<file path="config.mk">
export PLATFORM = asap7
export DESIGN_NAME = axis_byte_packer
export DESIGN_NICKNAME = d
export VERILOG_FILES = /design/src/rtl/axis_byte_packer.sv
export SDC_FILE = /design/constraint.sdc
export NUM_CORES = 1
export LEC_CHECK = 0
export BUFFER_PORTS_ARGS = -buffer_cell BUFx4_ASAP7_75t_R
export CAP_MARGIN = 20
export CORE_MARGIN = 1
export CORE_UTILIZATION = 30
export CORNER = WC
export CTS_BUF_LIST = BUFx2_ASAP7_75t_R
export DETAILED_ROUTE_END_ITERATION = 8
export GPL_ROUTABILITY_DRIVEN = 0
export SKIP_CTS_REPAIR_TIMING = 1
export SYNTH_ARGS = -nofsm -noshare
export SYNTH_HDL_FRONTEND = slang
export SYNTH_SLANG_ARGS = --single-unit
</file>
<file path="constraint.sdc">
# times in ps, capacitances in fF
create_clock -name clk_i -period 1210 [get_ports clk_i]
set_input_delay 181.5 -clock clk_i [delete_from_list [all_inputs] [get_ports clk_i]]
set_output_delay 181.5 -clock clk_i [all_outputs]
set_load 0.5 [all_outputs]
</file>
<file path="src/rtl/axis_byte_packer.sv">
// axis_byte_packer
//   Packs an 8-bit AXI-Stream byte stream into 32-bit little-endian words for
//   the command-word matcher. The first byte of a word lands in [7:0].
//   An inter-byte idle timeout and an explicit flush close partial words, so
//   framing recovers after a lost or extra serial byte. Partial words carry
//   tkeep for the valid lanes and tlast=1.
//
// Ports
//   clk_i            clock, rising edge
//   reset_n_i        asynchronous active-low reset
//   s_axis_tdata_i   input byte
//   s_axis_tvalid_i  input byte valid
//   s_axis_tready_o  input byte ready
//   flush_i          request to emit the pending partial word
//   m_axis_tdata_o   packed word
//   m_axis_tkeep_o   lane valid mask
//   m_axis_tvalid_o  word valid
//   m_axis_tlast_o   word was closed by timeout or flush
//   m_axis_tready_i  downstream ready
module axis_byte_packer #(
  parameter int timeout_cycles_p = 4096
) (
  input  logic        clk_i,
  input  logic        reset_n_i,
  input  logic [7:0]  s_axis_tdata_i,
  input  logic        s_axis_tvalid_i,
  output logic        s_axis_tready_o,
  input  logic        flush_i,
  output logic [31:0] m_axis_tdata_o,
  output logic [3:0]  m_axis_tkeep_o,
  output logic        m_axis_tvalid_o,
  output logic        m_axis_tlast_o,
  input  logic        m_axis_tready_i
);

  // A zero timeout still needs a 1-bit counter so the vector is legal; it is
  // then held at zero forever.
  localparam int CNT_W = (timeout_cycles_p == 0) ? 1 : $clog2(timeout_cycles_p + 1);
  localparam logic [CNT_W-1:0] CNT_SAT =
    (timeout_cycles_p == 0) ? '0 : CNT_W'(timeout_cycles_p - 1);

  logic [1:0]       idx_q,   idx_d;
  logic [CNT_W-1:0] cnt_q,   cnt_d;
  logic [23:0]      lane_q,  lane_d;     // lanes 0..2; lane 3 goes straight out
  logic [31:0]      odata_q, odata_d;
  logic [3:0]       okeep_q, okeep_d;
  logic             olast_q, olast_d;
  logic             ovld_q,  ovld_d;

  logic out_free;
  logic byte_hs;
  logic timeout_hit;
  logic flush_fire;

  // The output slot can accept a new word when empty or draining this cycle.
  assign out_free        = !ovld_q || m_axis_tready_i;
  assign s_axis_tready_o = reset_n_i && ((idx_q != 2'd3) || out_free);
  assign byte_hs         = s_axis_tvalid_i && s_axis_tready_o;
  assign timeout_hit     = (timeout_cycles_p != 0) && (cnt_q == CNT_SAT);
  // A byte handshake always wins over flush/timeout in the same cycle.
  assign flush_fire      = (idx_q != 2'd0) && !byte_hs &&
                           (flush_i || timeout_hit) && out_free;

  assign m_axis_tdata_o  = odata_q;
  assign m_axis_tkeep_o  = okeep_q;
  assign m_axis_tlast_o  = olast_q;
  assign m_axis_tvalid_o = ovld_q;

  always_comb begin
    idx_d   = idx_q;
    cnt_d   = cnt_q;
    lane_d  = lane_q;
    odata_d = odata_q;
    okeep_d = okeep_q;
    olast_d = olast_q;
    ovld_d  = ovld_q;

    // Drain: a held word leaves when downstream takes it.
    if (ovld_q && m_axis_tready_i) begin
      ovld_d = 1'b0;
    end

    if (byte_hs) begin
      cnt_d = '0;
      case (idx_q)
        2'd0: begin lane_d[7:0]   = s_axis_tdata_i; idx_d = 2'd1; end
        2'd1: begin lane_d[15:8]  = s_axis_tdata_i; idx_d = 2'd2; end
        2'd2: begin lane_d[23:16] = s_axis_tdata_i; idx_d = 2'd3; end
        default: begin
          // Fourth byte: the word completes on this edge. Lanes are cleared
          // so a later partial word never carries stale bytes.
          odata_d = {s_axis_tdata_i, lane_q};
          okeep_d = 4'hF;
          olast_d = 1'b0;
          ovld_d  = 1'b1;
          lane_d  = '0;
          idx_d   = 2'd0;
        end
      endcase
    end else if (flush_fire) begin
      // Unused lanes are already zero because lanes clear on every emit.
      odata_d = {8'h00, lane_q};
      case (idx_q)
        2'd1:    okeep_d = 4'b0001;
        2'd2:    okeep_d = 4'b0011;
        default: okeep_d = 4'b0111;
      endcase
      olast_d = 1'b1;
      ovld_d  = 1'b1;
      lane_d  = '0;
      idx_d   = 2'd0;
      cnt_d   = '0;
    end else if (idx_q == 2'd0) begin
      cnt_d = '0;
    end else if (cnt_q != CNT_SAT) begin
      // Saturates so a blocked timeout keeps retrying until the output frees.
      cnt_d = cnt_q + CNT_W'(1);
    end
  end

  always_ff @(posedge clk_i or negedge reset_n_i) begin
    if (!reset_n_i) begin
      idx_q   <= 2'd0;
      cnt_q   <= '0;
      lane_q  <= '0;
      odata_q <= '0;
      okeep_q <= '0;
      olast_q <= 1'b0;
      ovld_q  <= 1'b0;
    end else begin
      idx_q   <= idx_d;
      cnt_q   <= cnt_d;
      lane_q  <= lane_d;
      odata_q <= odata_d;
      okeep_q <= okeep_d;
      olast_q <= olast_d;
      ovld_q  <= ovld_d;
    end
  end

endmodule
</file>
=== Yosys cells after proc, flatten, opt, wreduce, memory -nomap -nowiden ===
Index checks and enable logic that the tools add are counted.

* Flip-flop bits (word level): 77
* Input port bits: 13
* Output and inout port bits: 39
* Logic and storage cells: 68

* $add $sub $neg: 1
* Eq/ne operators: 9
* Muxes and demuxes: 26
* Reductions and logical operators: 23

{| class="wikitable"
|+ Operators by type and width
! kind !! number
|-
| 32-bit 2-to-1 mux || 3
|-
| 13-bit 2-to-1 mux || 4
|-
| 24-bit 2-to-1 mux || 2
|-
| 8-bit case mux with 2 select lines || 3
|-
| 13-bit by 1-bit adder with 13-bit output (second input constant) || 1
|-
| 13-bit by 12-bit equality test with 1-bit output (second input constant) || 1
|-
| 13-bit by 12-bit != test with 1-bit output (second input constant) || 1
|-
| 4-bit 2-to-1 mux || 3
|-
| 2-bit != test (second input constant) || 5
|-
| 2-bit AND reduction || 4
|-
| 1-bit 2-to-1 mux || 7
|-
| 1-bit logical AND || 6
|-
| 2-bit case mux with 3 select lines || 1
|-
| 3-bit case mux with 2 select lines || 1
|-
| 2-bit OR reduction || 3
|-
| 2-bit 2-to-1 mux || 2
|-
| 2-bit nonzero test || 2
|-
| 4-bit nonzero test || 1
|-
| 1-bit logical OR || 3
|-
| 3-bit OR reduction || 1
|-
| 2-bit by 1-bit equality test with 1-bit output (second input constant) || 1
|-
| 2-bit equality test (second input constant) || 1
|-
| 1-bit zero test || 2
|-
| 2-bit zero test || 1
|}

=== Depth between registers and ports, before layout ===
Gate-level depths: netlist (run 1).

* Word-level depth: 11
* Gate-level depth with buffers: 9
* Mapped depth without buffers: 5

=== Worst setup path before layout (run 1) ===
Ideal clock, no wire load.

* Kind: input to register
* From: input m_axis_tready_i
* To: register odata_q[28] (netlist: m_axis_tdata_o[28])
* Setup time: 33.3 ps
* Arrival time: 510.0 ps
* Required time: 1,176.7 ps
* Path slack: 666.7 ps
* Stages on the path: 8
* Path buffers: 3
* Cell sequence: OR4x1 > AND3x1 > BUFx6f > NAND2x1 > BUFx3 > AND2x2 > AO32x1 > BUFx2

* Cells in the longest elaborated chain, start to end: 10
* Elaborated cells on any way between the ends: 12
* Classes of those cells: 1 x eq/ne; 1 x mux; 10 x reduce/logical

{| class="wikitable"
|+ RTL lines
! item !! line !! RTL
|-
| start: declaration || 33 || <nowiki>input logic m_axis_tready_i</nowiki>
|-
| 1-bit logical OR * || 56 || <nowiki>assign out_free = !ovld_q || m_axis_tready_i;</nowiki>
|-
| 1-bit logical OR || 57 || <nowiki>assign s_axis_tready_o = reset_n_i && ((idx_q != 2'd3) || out_free);</nowiki>
|-
| 1-bit logical AND || 57 ||
|-
| 1-bit logical AND || 58 || <nowiki>assign byte_hs = s_axis_tvalid_i && s_axis_tready_o;</nowiki>
|-
| 1-bit zero test || 61 || <nowiki>assign flush_fire = (idx_q != 2'd0) && !byte_hs &&</nowiki>
|-
| 1-bit logical AND (2 in series) || 61 ||
|-
| 1-bit logical AND || 62 || <nowiki>(flush_i || timeout_hit) && out_free;</nowiki>
|-
| 2-bit nonzero test (no line) || -- ||
|-
| 2-bit AND reduction (no line) || -- ||
|-
| end signal: assignment || 134 || <nowiki>odata_q <= odata_d;</nowiki>
|-
| end: declaration || 45 || <nowiki>logic [31:0] odata_q, odata_d;</nowiki>
|}

Mark *: on every way between the ends. The rest lies on a longest branch, timed or not.
A chain may end at the register's enable or synchronous reset.

=== Final worst setup path (run 1) ===
* From: register idx_q[0]
* To: register ovld_q (netlist: m_axis_tvalid_o)

* Cells in the longest elaborated chain, start to end: 10
* Elaborated cells on any way between the ends: 16
* Classes of those cells: 3 x eq/ne; 3 x mux; 10 x reduce/logical

{| class="wikitable"
|+ RTL lines
! item !! line !! RTL
|-
| start: declaration || 42 || <nowiki>logic [1:0] idx_q, idx_d;</nowiki>
|-
| start signal: assignment || 131 || <nowiki>idx_q <= idx_d;</nowiki>
|-
| 2-bit != test || 57 ||
|-
| 1-bit logical OR || 57 ||
|-
| 1-bit logical AND || 57 ||
|-
| 1-bit logical AND || 58 ||
|-
| 1-bit zero test || 61 ||
|-
| 1-bit logical AND (2 in series) || 61 ||
|-
| 1-bit logical AND || 62 ||
|-
| 1-bit 2-to-1 mux || 100 || <nowiki>end else if (flush_fire) begin</nowiki>
|-
| 1-bit 2-to-1 mux * || 83 || <nowiki>if (byte_hs) begin</nowiki>
|-
| net ovld_d || 48 || <nowiki>logic ovld_q, ovld_d;</nowiki>
|-
| end signal: assignment || 137 || <nowiki>ovld_q <= ovld_d;</nowiki>
|-
| end: declaration || 48 ||
|}

The timed path passes the listed nets; every way through them passes the cells marked *.

==> run summary, run 1 <==
The worst setup path is captured at a flop. Summed over all cells, the static leakage comes to 589.0 nW. Port buffering added 51 buffers. Synthesis produced 381 cells.

The number of H-tree branching levels was 3; the register bit count reported by yosys was 77. On the critical path, the stage with the largest delay is an instance of DFFASRHQNx1_ASAP7_75t_R. The logs give 0 for the number of hold-slack violations in the final timing report and 1285 ps for the data required time at the worst endpoint. On the final layout, the worst clock skew is 10.15 ps. The worst-case IR drop observed on VDD is 655.2 uV. The y dimension of the die is 15.72 um, and the post-synthesis async set-or-reset flop share is 1.000. Using the TritonRoute via totals, the vias-per-cell ratio works out to 6.456. After detailed routing, the average wire length per cell comes to 1.883 um. In this run the standard cell core region covers 184.4 um2. The cell that appears most often on the critical path is BUFx2_ASAP7_75t_R. In this run the most critical hold path is launched from lane_q[8]. Final critical-path share of the clock period: 0.6990. The slew at the pin closest to its max-slew limit came out at 234.7 ps. The total overflow left after global routing is 0. The antenna diode count came out at 0.

In this run, the number of DRC markers left after iteration 0 of detailed routing was 116. In this design, the stage delay of the slowest critical-path cell is 158 ps. The largest total area in the synthesized netlist belongs to DFFASRHQNx1_ASAP7_75t_R. The routed layout has 3706 vias. Starting density of the core: 0.3062. Most common flop cell mapped by yosys: DFFASRHQNx1_ASAP7_75t_R. The signal on the critical path passes through BUFx2 > INVx1 > AND3x1 > NAND2x1 > BUFx2 > NAND2x2 > OR2x2. Total wire length after detailed routing: 1081 um. The number of ports placed on the die boundary is 52. From left edge to right edge, the die measures 15.72 um.

The library cell used as clock root buffer is BUFx2_ASAP7_75t_R. The logs give 364.2 ps for the final setup slack of the worst path and 3372 for the number of global-route vias before repair. In this run the core area contains 50 standard-cell rows. The clock reaches the later pin of the worst-skew pair after 101 ps.

Subtracting the final worst setup slack from the clock period gives 845.8 ps. The run gives 1 as the synthesis warning total. The critical path in this run is classified as flop to flop.

The first detailed-routing pass took 2 iterations. The critical path contains buffers and inverters numbering 3 combined. The tightest slew margin relative to the limit is 0.2666.

STA classifies the critical path startpoint as a flop. The max-slew violation total from the final report was 0. The final layout contains 482 nets. TritonCTS built the clock tree. Largest fanout on the critical path: 33. The run finished with clean final reports. Buffers inserted during clock tree synthesis total 9. The worst register-to-register path begins at idx_q[0]. At the worst endpoint, the arrival time is 920 ps.

Entering global routing, the biggest net connects 47 pins. The most frequent cell after synthesis was DFFASRHQNx1_ASAP7_75t_R. The estimated wirelength of the detail-placed design was 748.4 um. The count of placed standard cells in the final layout, fillers left out was 574; the maximum frequency from static timing analysis was 1182 MHz. Setup repair after global routing left no endpoint under its margin. The run gives 56.48 um2 as the mapped cell area. CTS saw 77 sinks. The count of nets left with antenna violations after detail routing was 0.

Number of library cell types mapped by synthesis: 27. The die area is 247.2 um2. The worst hold path belongs to the class flop to flop. The share of layout cells above drive strength 1 came out at 0.2595. The cell family contributing the most delay on the critical path is simple AND/OR/NAND/NOR gates. In this run the deepest clock path goes through 2 buffers. In the routed design, unresolved DRC markers number 0. The relative area change from synthesis to final layout was 15.18%; the setup total negative slack was 0 ps.

The setup check on the worst reg-to-reg path leaves a slack of 364 ps. The total power divided by cell area works out to 3303 nW/um2. After detailed placement, the design holds a cell count of 558.

The tools report the pre-CTS worst setup slack as 357.4 ps. The critical path starts at idx_q[0]. Sorting the synthesized cells by area gives the leading types as DFFASRHQNx1_ASAP7_75t_R, BUFx2_ASAP7_75t_R, AOI21x1_ASAP7_75t_R, AO32x1_ASAP7_75t_R, AND3x1_ASAP7_75t_R. The combined area of the multi-input logic cells is 20.95 um2, and the share of Yosys cell area claimed by the top area cell type is 0.5168. After synthesis, the most frequently instantiated cells are DFFASRHQNx1_ASAP7_75t_R, INVx1_ASAP7_75t_R, BUFx2_ASAP7_75t_R, AND3x1_ASAP7_75t_R, AOI21x1_ASAP7_75t_R. The sequential area share after synthesis came out at 0.5168. The first global-routing pass estimated 1757 um of wire. The logs give 0.05589 for the global routing usage summed across all routing layers and 29.19 um2 for the flip-flop and latch area. The number of fillers in the final layout is 906, and the mean area per synthesized cell is 0.1482 um2.

Max-cap violations in this run came to 0. The design draws 0.0002149 W. The count of final setup violators was 0; the clock slew at the register clock pins of the worst setup and hold paths was 63 ps.
## cell families after synthesis
kind of cell / Yosys count / synth area share
and+or+nand+nor: 110 / 0.1758
other: 1 / 0.0007744
DFF: 77 / 0.5168
buffers and inverters: 99 / 0.1115
xor gates and xnor gates: 3 / 0.008518
AOI/OAI and AO/OA: 91 / 0.1866
## path summary, 6_finish.rpt
kind / cells after the start / to
min in group asynchronous: 1 / cnt_q[3]
worst min register to register: 1 / m_axis_tdata_o[8]
worst max register to register: 7 / m_axis_tvalid_o
worst min-delay path: 1 / m_axis_tdata_o[8]
worst max-delay path: 7 / m_axis_tvalid_o
max in group asynchronous: 2 / lane_q[15]
## layer usage
metal | routed length, um | global-route usage
M7 | 0 | 0
M6 | 0 | 0
M5 | 32 | 0.01693
M4 | 94 | 0.02092
M3 | 517 | 0.1039
M2 | 437 | 0.1335
## report_power, final
group,leakage (nW),switching (W),internal [W]
Combinational,408,0.0000407,0.0000495
Sequential,166,0.0000180,0.0000777
Clock,15.9,0.0000207,0.00000772
## placed cells by master, fill, tap and decap left out, drive strengths merged, types with 2 or more instances in the layout
cell       netlist  layout
NAND2           16      16
NOR2            21      21
AO32            25      25
AO21             3       3
OR4              7       7
AOI21           26      26
TIEHI            1      77
AND3            31      31
OAI22            8       8
INV             45      52
OA21            18      18
OAI21            4       4
XOR2             2       2
BUF             54      64
AND2            18      18
DFFASRHQN       77      77
OR3             13      13
OA211            6       6
OR2              3       3
## registers in the layout, indices dropped and copies added, names as in the netlist
register,flops
m_axis_tkeep_o,4
cnt_q,13
lane_q,24
m_axis_tdata_o,32
m_axis_tvalid_o,1
idx_q,2
m_axis_tlast_o,1
## layout make-up
cell class | count | area share
Timing Repair Buffer | 55 | 0.08449
Tie cell | 77 | 0.05177
Multi-Input combinational cell | 204 | 0.3221
Clock inverter | 7 | 0.007844
Sequential cell | 77 | 0.4487
Inverter | 45 | 0.03026
Tap cell | 100 | 0.04482
Clock buffer | 9 | 0.01009
## stage by stage
step | hold WS (ps) | instance area [um2] | utilization
after floorplan | 80.27 | 59.81 | -
after global placement | 84.24 | 63.89 | 0.3464
after detailed placement | 86.80 | 63.89 | 0.3464
after CTS | 75.84 | 65.06 | 0.3527
after global routing | 78.06 | 65.06 | 0.3527
final | 75.68 | 65.06 | 0.3527
No activity file was read; power rests on OpenSTA's default activity.
==> run 2: changes to the inputs <==
clock period = 740 ps   (was 1210 ps; I/O delays follow)
==> run summary, run 2 (synthesis results as in run 1) <==
The H-tree generated during clock tree synthesis spans 3 levels. After the first detailed-routing iteration, the DRC count stood at 91. TritonCTS built the clock tree. The logs give 0 for the number of hold-slack violations in the final timing report and 130.6 ps for the final setup slack of the worst path. Data on the critical path is required at its endpoint by 810 ps.

Dividing the detail-routed wire length by the instance count gives 1.943 um. The finished cells cover 65.16 um2. In this run the top signal layer used is M5. The kind of cell with the highest combined delay on the critical path was simple AND/OR/NAND/NOR gates. The tools report the pre-CTS worst setup slack as 147.5 ps. Traced cell by cell, the critical path runs through BUFx2 > INVx1 > NAND2x1 > NAND2x2 > OR2x2.

The logs give 1779 um for the wire length of the first global-routing pass and 533 um for the M3 layer wire length in the routed design. For the count of nets left with antenna violations after detail routing, the log shows 0. The logs give 0 ps for the setup total negative slack and 1217 uV for the worst-case vdd ir drop. The tightest slew margin relative to the limit is 0.2519. The core region is 184.4 um2. Data on the critical path arrives at its endpoint at 679 ps. The routed design has 1117 um of wire.

Leaving out fill and tap cells, the most frequent cells in the layout are DFFASRHQNx1_ASAP7_75t_R, TIEHIx1_ASAP7_75t_R, BUFx4_ASAP7_75t_R. The slowest stage of the critical path belongs to the cell DFFASRHQNx1_ASAP7_75t_R. Summed over all layers, the global routing overflow is 0.

The later pin in the worst-skew pair is clocked with a latency of 99 ps. The type of the worst setup path was flop to flop. The run gives 0.3062 as the starting density of the core. The tools report the sort of element at the end of the critical path as a flop.

Port buffering added 51 buffers. DRC violation count after routing: 0. Compared with the post-synthesis result, the final layout area differs by 15.36%. The total power divided by cell area was 5364 nW/um2; the M4 layer wire length in the routed design was 94 um.

The run gives 78 as the pin count of the biggest net entering global routing. The routed layout has 3696 vias. Once detailed placement completed, the half-perimeter wirelength came to 787.4 um. The wire length on M2 came out at 448 um. The antenna diode count is 0. Based on the critical path, the design can be clocked at up to 1641 MHz. The run finished with clean final reports.

Kind of launch point of the worst setup path: a flop. The overall die width is 15.72 um, and the slew at the pin closest to its max-slew limit is 239.4 ps. For the number of global-route vias before repair, the log shows 3379. Count of placed standard cells in the final layout, fillers left out: 575.

The post-placement cell count is 560, and the clock slew at the register clock pins of the worst setup and hold paths is 54 ps. The path class of the tightest hold or removal check is input port to flop. The number of flip-flops under the largest register name is 32. For the max-slew violation total from the final report, the log shows 0. The floorplan has 50 rows. The delay contributed by the slowest stage of the critical path works out to 152 ps. Library cell used as clock root buffer: BUFx2_ASAP7_75t_R. The routed design could run at a clock period as short as 609.4 ps. The largest fanout on the critical path is 26. The number of optimization iterations in the first detailed-route pass was 4; the die area was 247.2 um2. Once placement finished, the instance area stood at 64.11 um2. The global routing usage summed across all routing layers is 0.05722. The y dimension of the die was 15.72 um; the number of buffers created by CTS was 9. The share of layout cells above drive strength 1 was 0.2611; the power consumption was 0.0003495 W.

The number of clock sinks seen by CTS was 77; the flip-flop and latch area was 29.19 um2. The tools report the worst-case clock skew as 10.10 ps. The number of buffers on the longest clock path was 2.

The total buffers and inverters traversed by the critical path is 2, and the final critical-path share of the clock period is 0.8235. The run gives 875 as the number of fillers in the final layout. The number of vias per cell was 6.428; the combined area of the multi-input logic cells was 20.95 um2.

In this run the static leakage power is 591.7 nW. The number of max-cap violations is 0. At the end of the flow, the number of nets in the layout was 484. Setup violations remaining at the end of the flow were counted as 0. The number of ports placed on the die boundary came out at 52. Setup repair after global routing left no endpoint under its margin.
[run 2: worst register-to-register path, stage by stage (launching register included)]
cell                     delay (ps)
DFFASRHQNx1_ASAP7_75t_R         152
BUFx2_ASAP7_75t_R                71
INVx1_ASAP7_75t_R                74
NAND2x1_ASAP7_75t_R              78
NAND2x2_ASAP7_75t_R             127
OR2x2_ASAP7_75t_R                78
[run 2: metrics by stage]
| stage | hold WS (ps) | utilization |
|---|---|---|
| 2_1_floorplan | 80.27 | - |
| 6_report | 53.51 | 0.3533 |
| 3_5_place_dp | 84.10 | 0.3476 |
| 5_1_grt | 40.30 | 0.3533 |
| 4_1_cts | 47.66 | 0.3533 |
| 3_3_place_gp | 84.41 | 0.3476 |
[run 2: worst paths after layout]
check	endpoint	cells past startpoint	startpoint	slack [ps]
worst max-delay path	m_axis_tkeep_o[0]	5	idx_q[1]	131
worst min-delay path	m_axis_tdata_o[30]	2	s_axis_tdata_i[6]	54
worst max register to register	m_axis_tkeep_o[0]	5	idx_q[1]	131
worst min register to register	m_axis_tdata_o[21]	1	lane_q[21]	76
max in group asynchronous	m_axis_tdata_o[5]	2	reset_n_i	586
min in group asynchronous	cnt_q[6]	2	reset_n_i	70
[run 2: per-layer routing]
metal | vias to the layer above | global-route usage
M1 | 1363 | -
M2 | 2106 | 0.1331
M3 | 191 | 0.1068
M4 | 36 | 0.01916
M5 | 0 | 0.02307
M6 | 0 | 0
M7 | - | 0
[run 2: final cells by class]
class	count	area share
Sequential cell	77	0.4480
Multi-Input combinational cell	204	0.3215
Timing Repair Buffer	57	0.08772
Tie cell	77	0.05169
Tap cell	100	0.04475
Inverter	45	0.03021
Clock buffer	12	0.01343
Clock inverter	3	0.002685
[run 2: power by group]
part | total, W | leakage, nW | switching, W | internal (W)
combinational | 0.000152 | 413 | 0.0000697 | 0.0000814
clock | 0.0000439 | 13.4 | 0.0000305 | 0.0000134
sequential | 0.000154 | 166 | 0.0000268 | 0.000127
total | 0.000350 | 592 | 0.000127 | 0.000222
==> run 3: changes to the inputs <==
clock period = 600 ps   (was 740 ps; I/O delays follow)
==> run summary, run 3 (synthesis results as in run 1) <==
For the wire length of the first global-routing pass, the log shows 1824 um. Number of nets in the layout: 491. The worst setup path is captured at a flop. Input and output buffers added on the ports amount to 51. In the routed design, unresolved DRC markers number 0. The logs give 0.422 for the sequential cell fraction of total power and 3731 for the via count. For the reg-to-reg setup timing slack, the log shows 35 ps.

0 antenna diodes ended up in the layout. At the pin with the least slew margin, the transition time is 279.8 ps. The tightest slew margin relative to the limit is 0.1257.

The final critical-path share of the clock period is 0.9410. The detail route stage leaves a number of antenna-violating nets equal to 0. TritonCTS built the clock tree. In this run the worst setup path terminates at cnt_q[5].

The kind of path behind the tightest hold check was input port to flop. Number of ports placed on the die boundary: 52. Summed over all layers, the global routing overflow is 0. Setup violations remaining at the end of the flow were counted as 0.

In this run the clock root is driven by a BUFx2_ASAP7_75t_R. The worst-case vdd ir drop is 1496 uV. The number of global-route vias before repair was 3437; the number of clock sinks seen by CTS was 77. The slowest cell on the critical path is DFFASRHQNx1_ASAP7_75t_R. Measured in cells, the most critical reg-to-reg path has a length of 5.

For the flip-flop and latch area, the log shows 29.19 um2. The kind of cell with the highest combined delay on the critical path was compound AO/OA/AOI/OAI gates. Cell seen most often among critical-path stages: OA211x2_ASAP7_75t_R. The flow ran to the end, and the final reports show no timing, DRC or antenna violations.

The worst path needs 564.6 ps of the cycle, external delays included. Beginning of the critical path: cnt_q[0]. Setup total negative slack on the finished layout was measured at 0 ps.

The logs give 0 for the max-slew violation total from the final report and 790.6 um for the estimated wirelength of the detail-placed design. Clock tree synthesis inserted a total of 9 buffers. Counting along the longest clock path gives a buffer depth of 2. Origin of the critical flop-to-flop path: cnt_q[0]. The floorplan step defined a core boundary enclosing 184.4 um2.

The worst register-to-register path ends at cnt_q[5]. Relative area change from synthesis to final layout: 16.78%. Across the run, the number of max-cap violations was 0.

Timing would allow up to 1771 MHz. The y dimension of the die works out to 15.72 um. The detailed router finished its first iteration with 147 violations. For the share of total power in the clock network, the log shows 0.140.

For the global routing usage summed across all routing layers, the log shows 0.05876. Entering global routing, the biggest net connects 79 pins. The combined area of the multi-input logic cells came out at 20.95 um2. Setup repair after global routing left no endpoint under its margin. The logs give 3 for the number of H-tree branching levels and 0.0001651 W for the switching power.

The logs give 105 ps for the clock latency on the worst-skew pair and 247.2 um2 for the die area. The kind of launch point of the worst setup path was a flop. In the layout the commonest cells are DFFASRHQNx1_ASAP7_75t_R, TIEHIx1_ASAP7_75t_R, BUFx4_ASAP7_75t_R. For the standby leakage power, the log shows 607.5 nW. The number of vias per cell is 6.400, and the delay contributed by the slowest stage of the critical path is 129 ps. The number of hold-slack violations in the final timing report was 0; the total buffers and inverters traversed by the critical path was 0. The setup path with the least slack is of type flop to flop. STA puts the critical path data arrival time at 662 ps. The logs give 0.3576 for the core utilization of the finished layout and 697 ps for the data required time at the worst endpoint.

In this run the worst path has a maximum fanout of 18. The worst-case clock skew was 12.37 ps; the combinational fraction of design power was 0.437. The net switching fraction of the power was 0.3729; the number of optimization iterations in the first detailed-route pass was 4. The overall die width came out at 15.72 um. The number of fillers in the final layout is 876, and the number of flip-flops under the largest register name is 32. The starting density of the core was 0.3062; the number of cell rows was 50. Clock-pin slew was measured on the worst setup and hold paths at 64 ps.

Power spread over the standard cell area amounts to 6713 nW/um2. Along the worst hold path, the cell count comes to 3. Summed over all layers, the routed wires come to 1145 um. The tools report the total internal power as 0.0002771 W.

The critical path goes through OR4x2 > OR4x1 > AO21x2 > OA211x2 > OA211x2. The share of layout cells above drive strength 1 is 0.2733, and the average detailed-routed wire length per instance is 1.964 um. Count of cell instances traversed by the critical path: 5.
-- run 3: power by group through the flow --
stage	Combinational, W	Sequential (W)	Clock (W)
floorplan	0.000148	0.000186	0
global placement	0.000194	0.000190	0
detailed placement	0.000195	0.000191	0
CTS	0.000196	0.000187	0.0000640
global route	0.000206	0.000190	0.0000679
finish	0.000194	0.000187	0.0000622
-- run 3: cell type report --
cell class,count,share of cell area
Clock buffer,9,0.009947
Clock inverter,7,0.009505
Inverter,45,0.02984
Multi-Input combinational cell,204,0.3176
Sequential cell,77,0.4425
Tap cell,100,0.04421
Tie cell,77,0.05106
Timing Repair Buffer,64,0.09527
-- run 3: layer usage --
layer  global-route usage  part of all wire  wire, um
M2                 0.1358              0.40       458
M3                 0.1145              0.50       567
M4                0.02299             0.081        93
M5                0.01460             0.022        25
M6                      0                 0         0
M7                      0                 0         0
-- run 3: how the worst min path moves through the flow --
stage                            startpoint                 end  slack, ps
after CTS                 s_axis_tdata_i[7]           lane_q[7]         16
after detailed placement     m_axis_tlast_o      m_axis_tlast_o         86
final                     s_axis_tdata_i[7]           lane_q[7]         22
after global routing      s_axis_tdata_i[7]           lane_q[7]          9
after floorplan                   reset_n_i            cnt_q[0]         62
after global placement           lane_q[15]  m_axis_tdata_o[15]         86
-- run 3: tightest hold or removal path, delay by kind of cell --
kind	cells	cell delay [ps]
AOI/OAI and AO/OA	2	32
buffers and inverters	1	38
-- run 3: through the flow --
stage | cells | hold WS [ps] | power, W | setup WS (ps) | instance area (um2)
6_report | 583 | 22.31 | 0.0004428 | 35.42 | 65.96
5_1_grt | 583 | 8.951 | 0.0004644 | 23.16 | 65.96
4_1_cts | 583 | 16.18 | 0.0004476 | 39.02 | 65.96
3_5_place_dp | 567 | 85.71 | 0.0003854 | 52.74 | 64.68
3_3_place_gp | 567 | 85.68 | 0.0003841 | 60.03 | 64.68
2_1_floorplan | 457 | 61.75 | 0.0003343 | 91.17 | 59.81
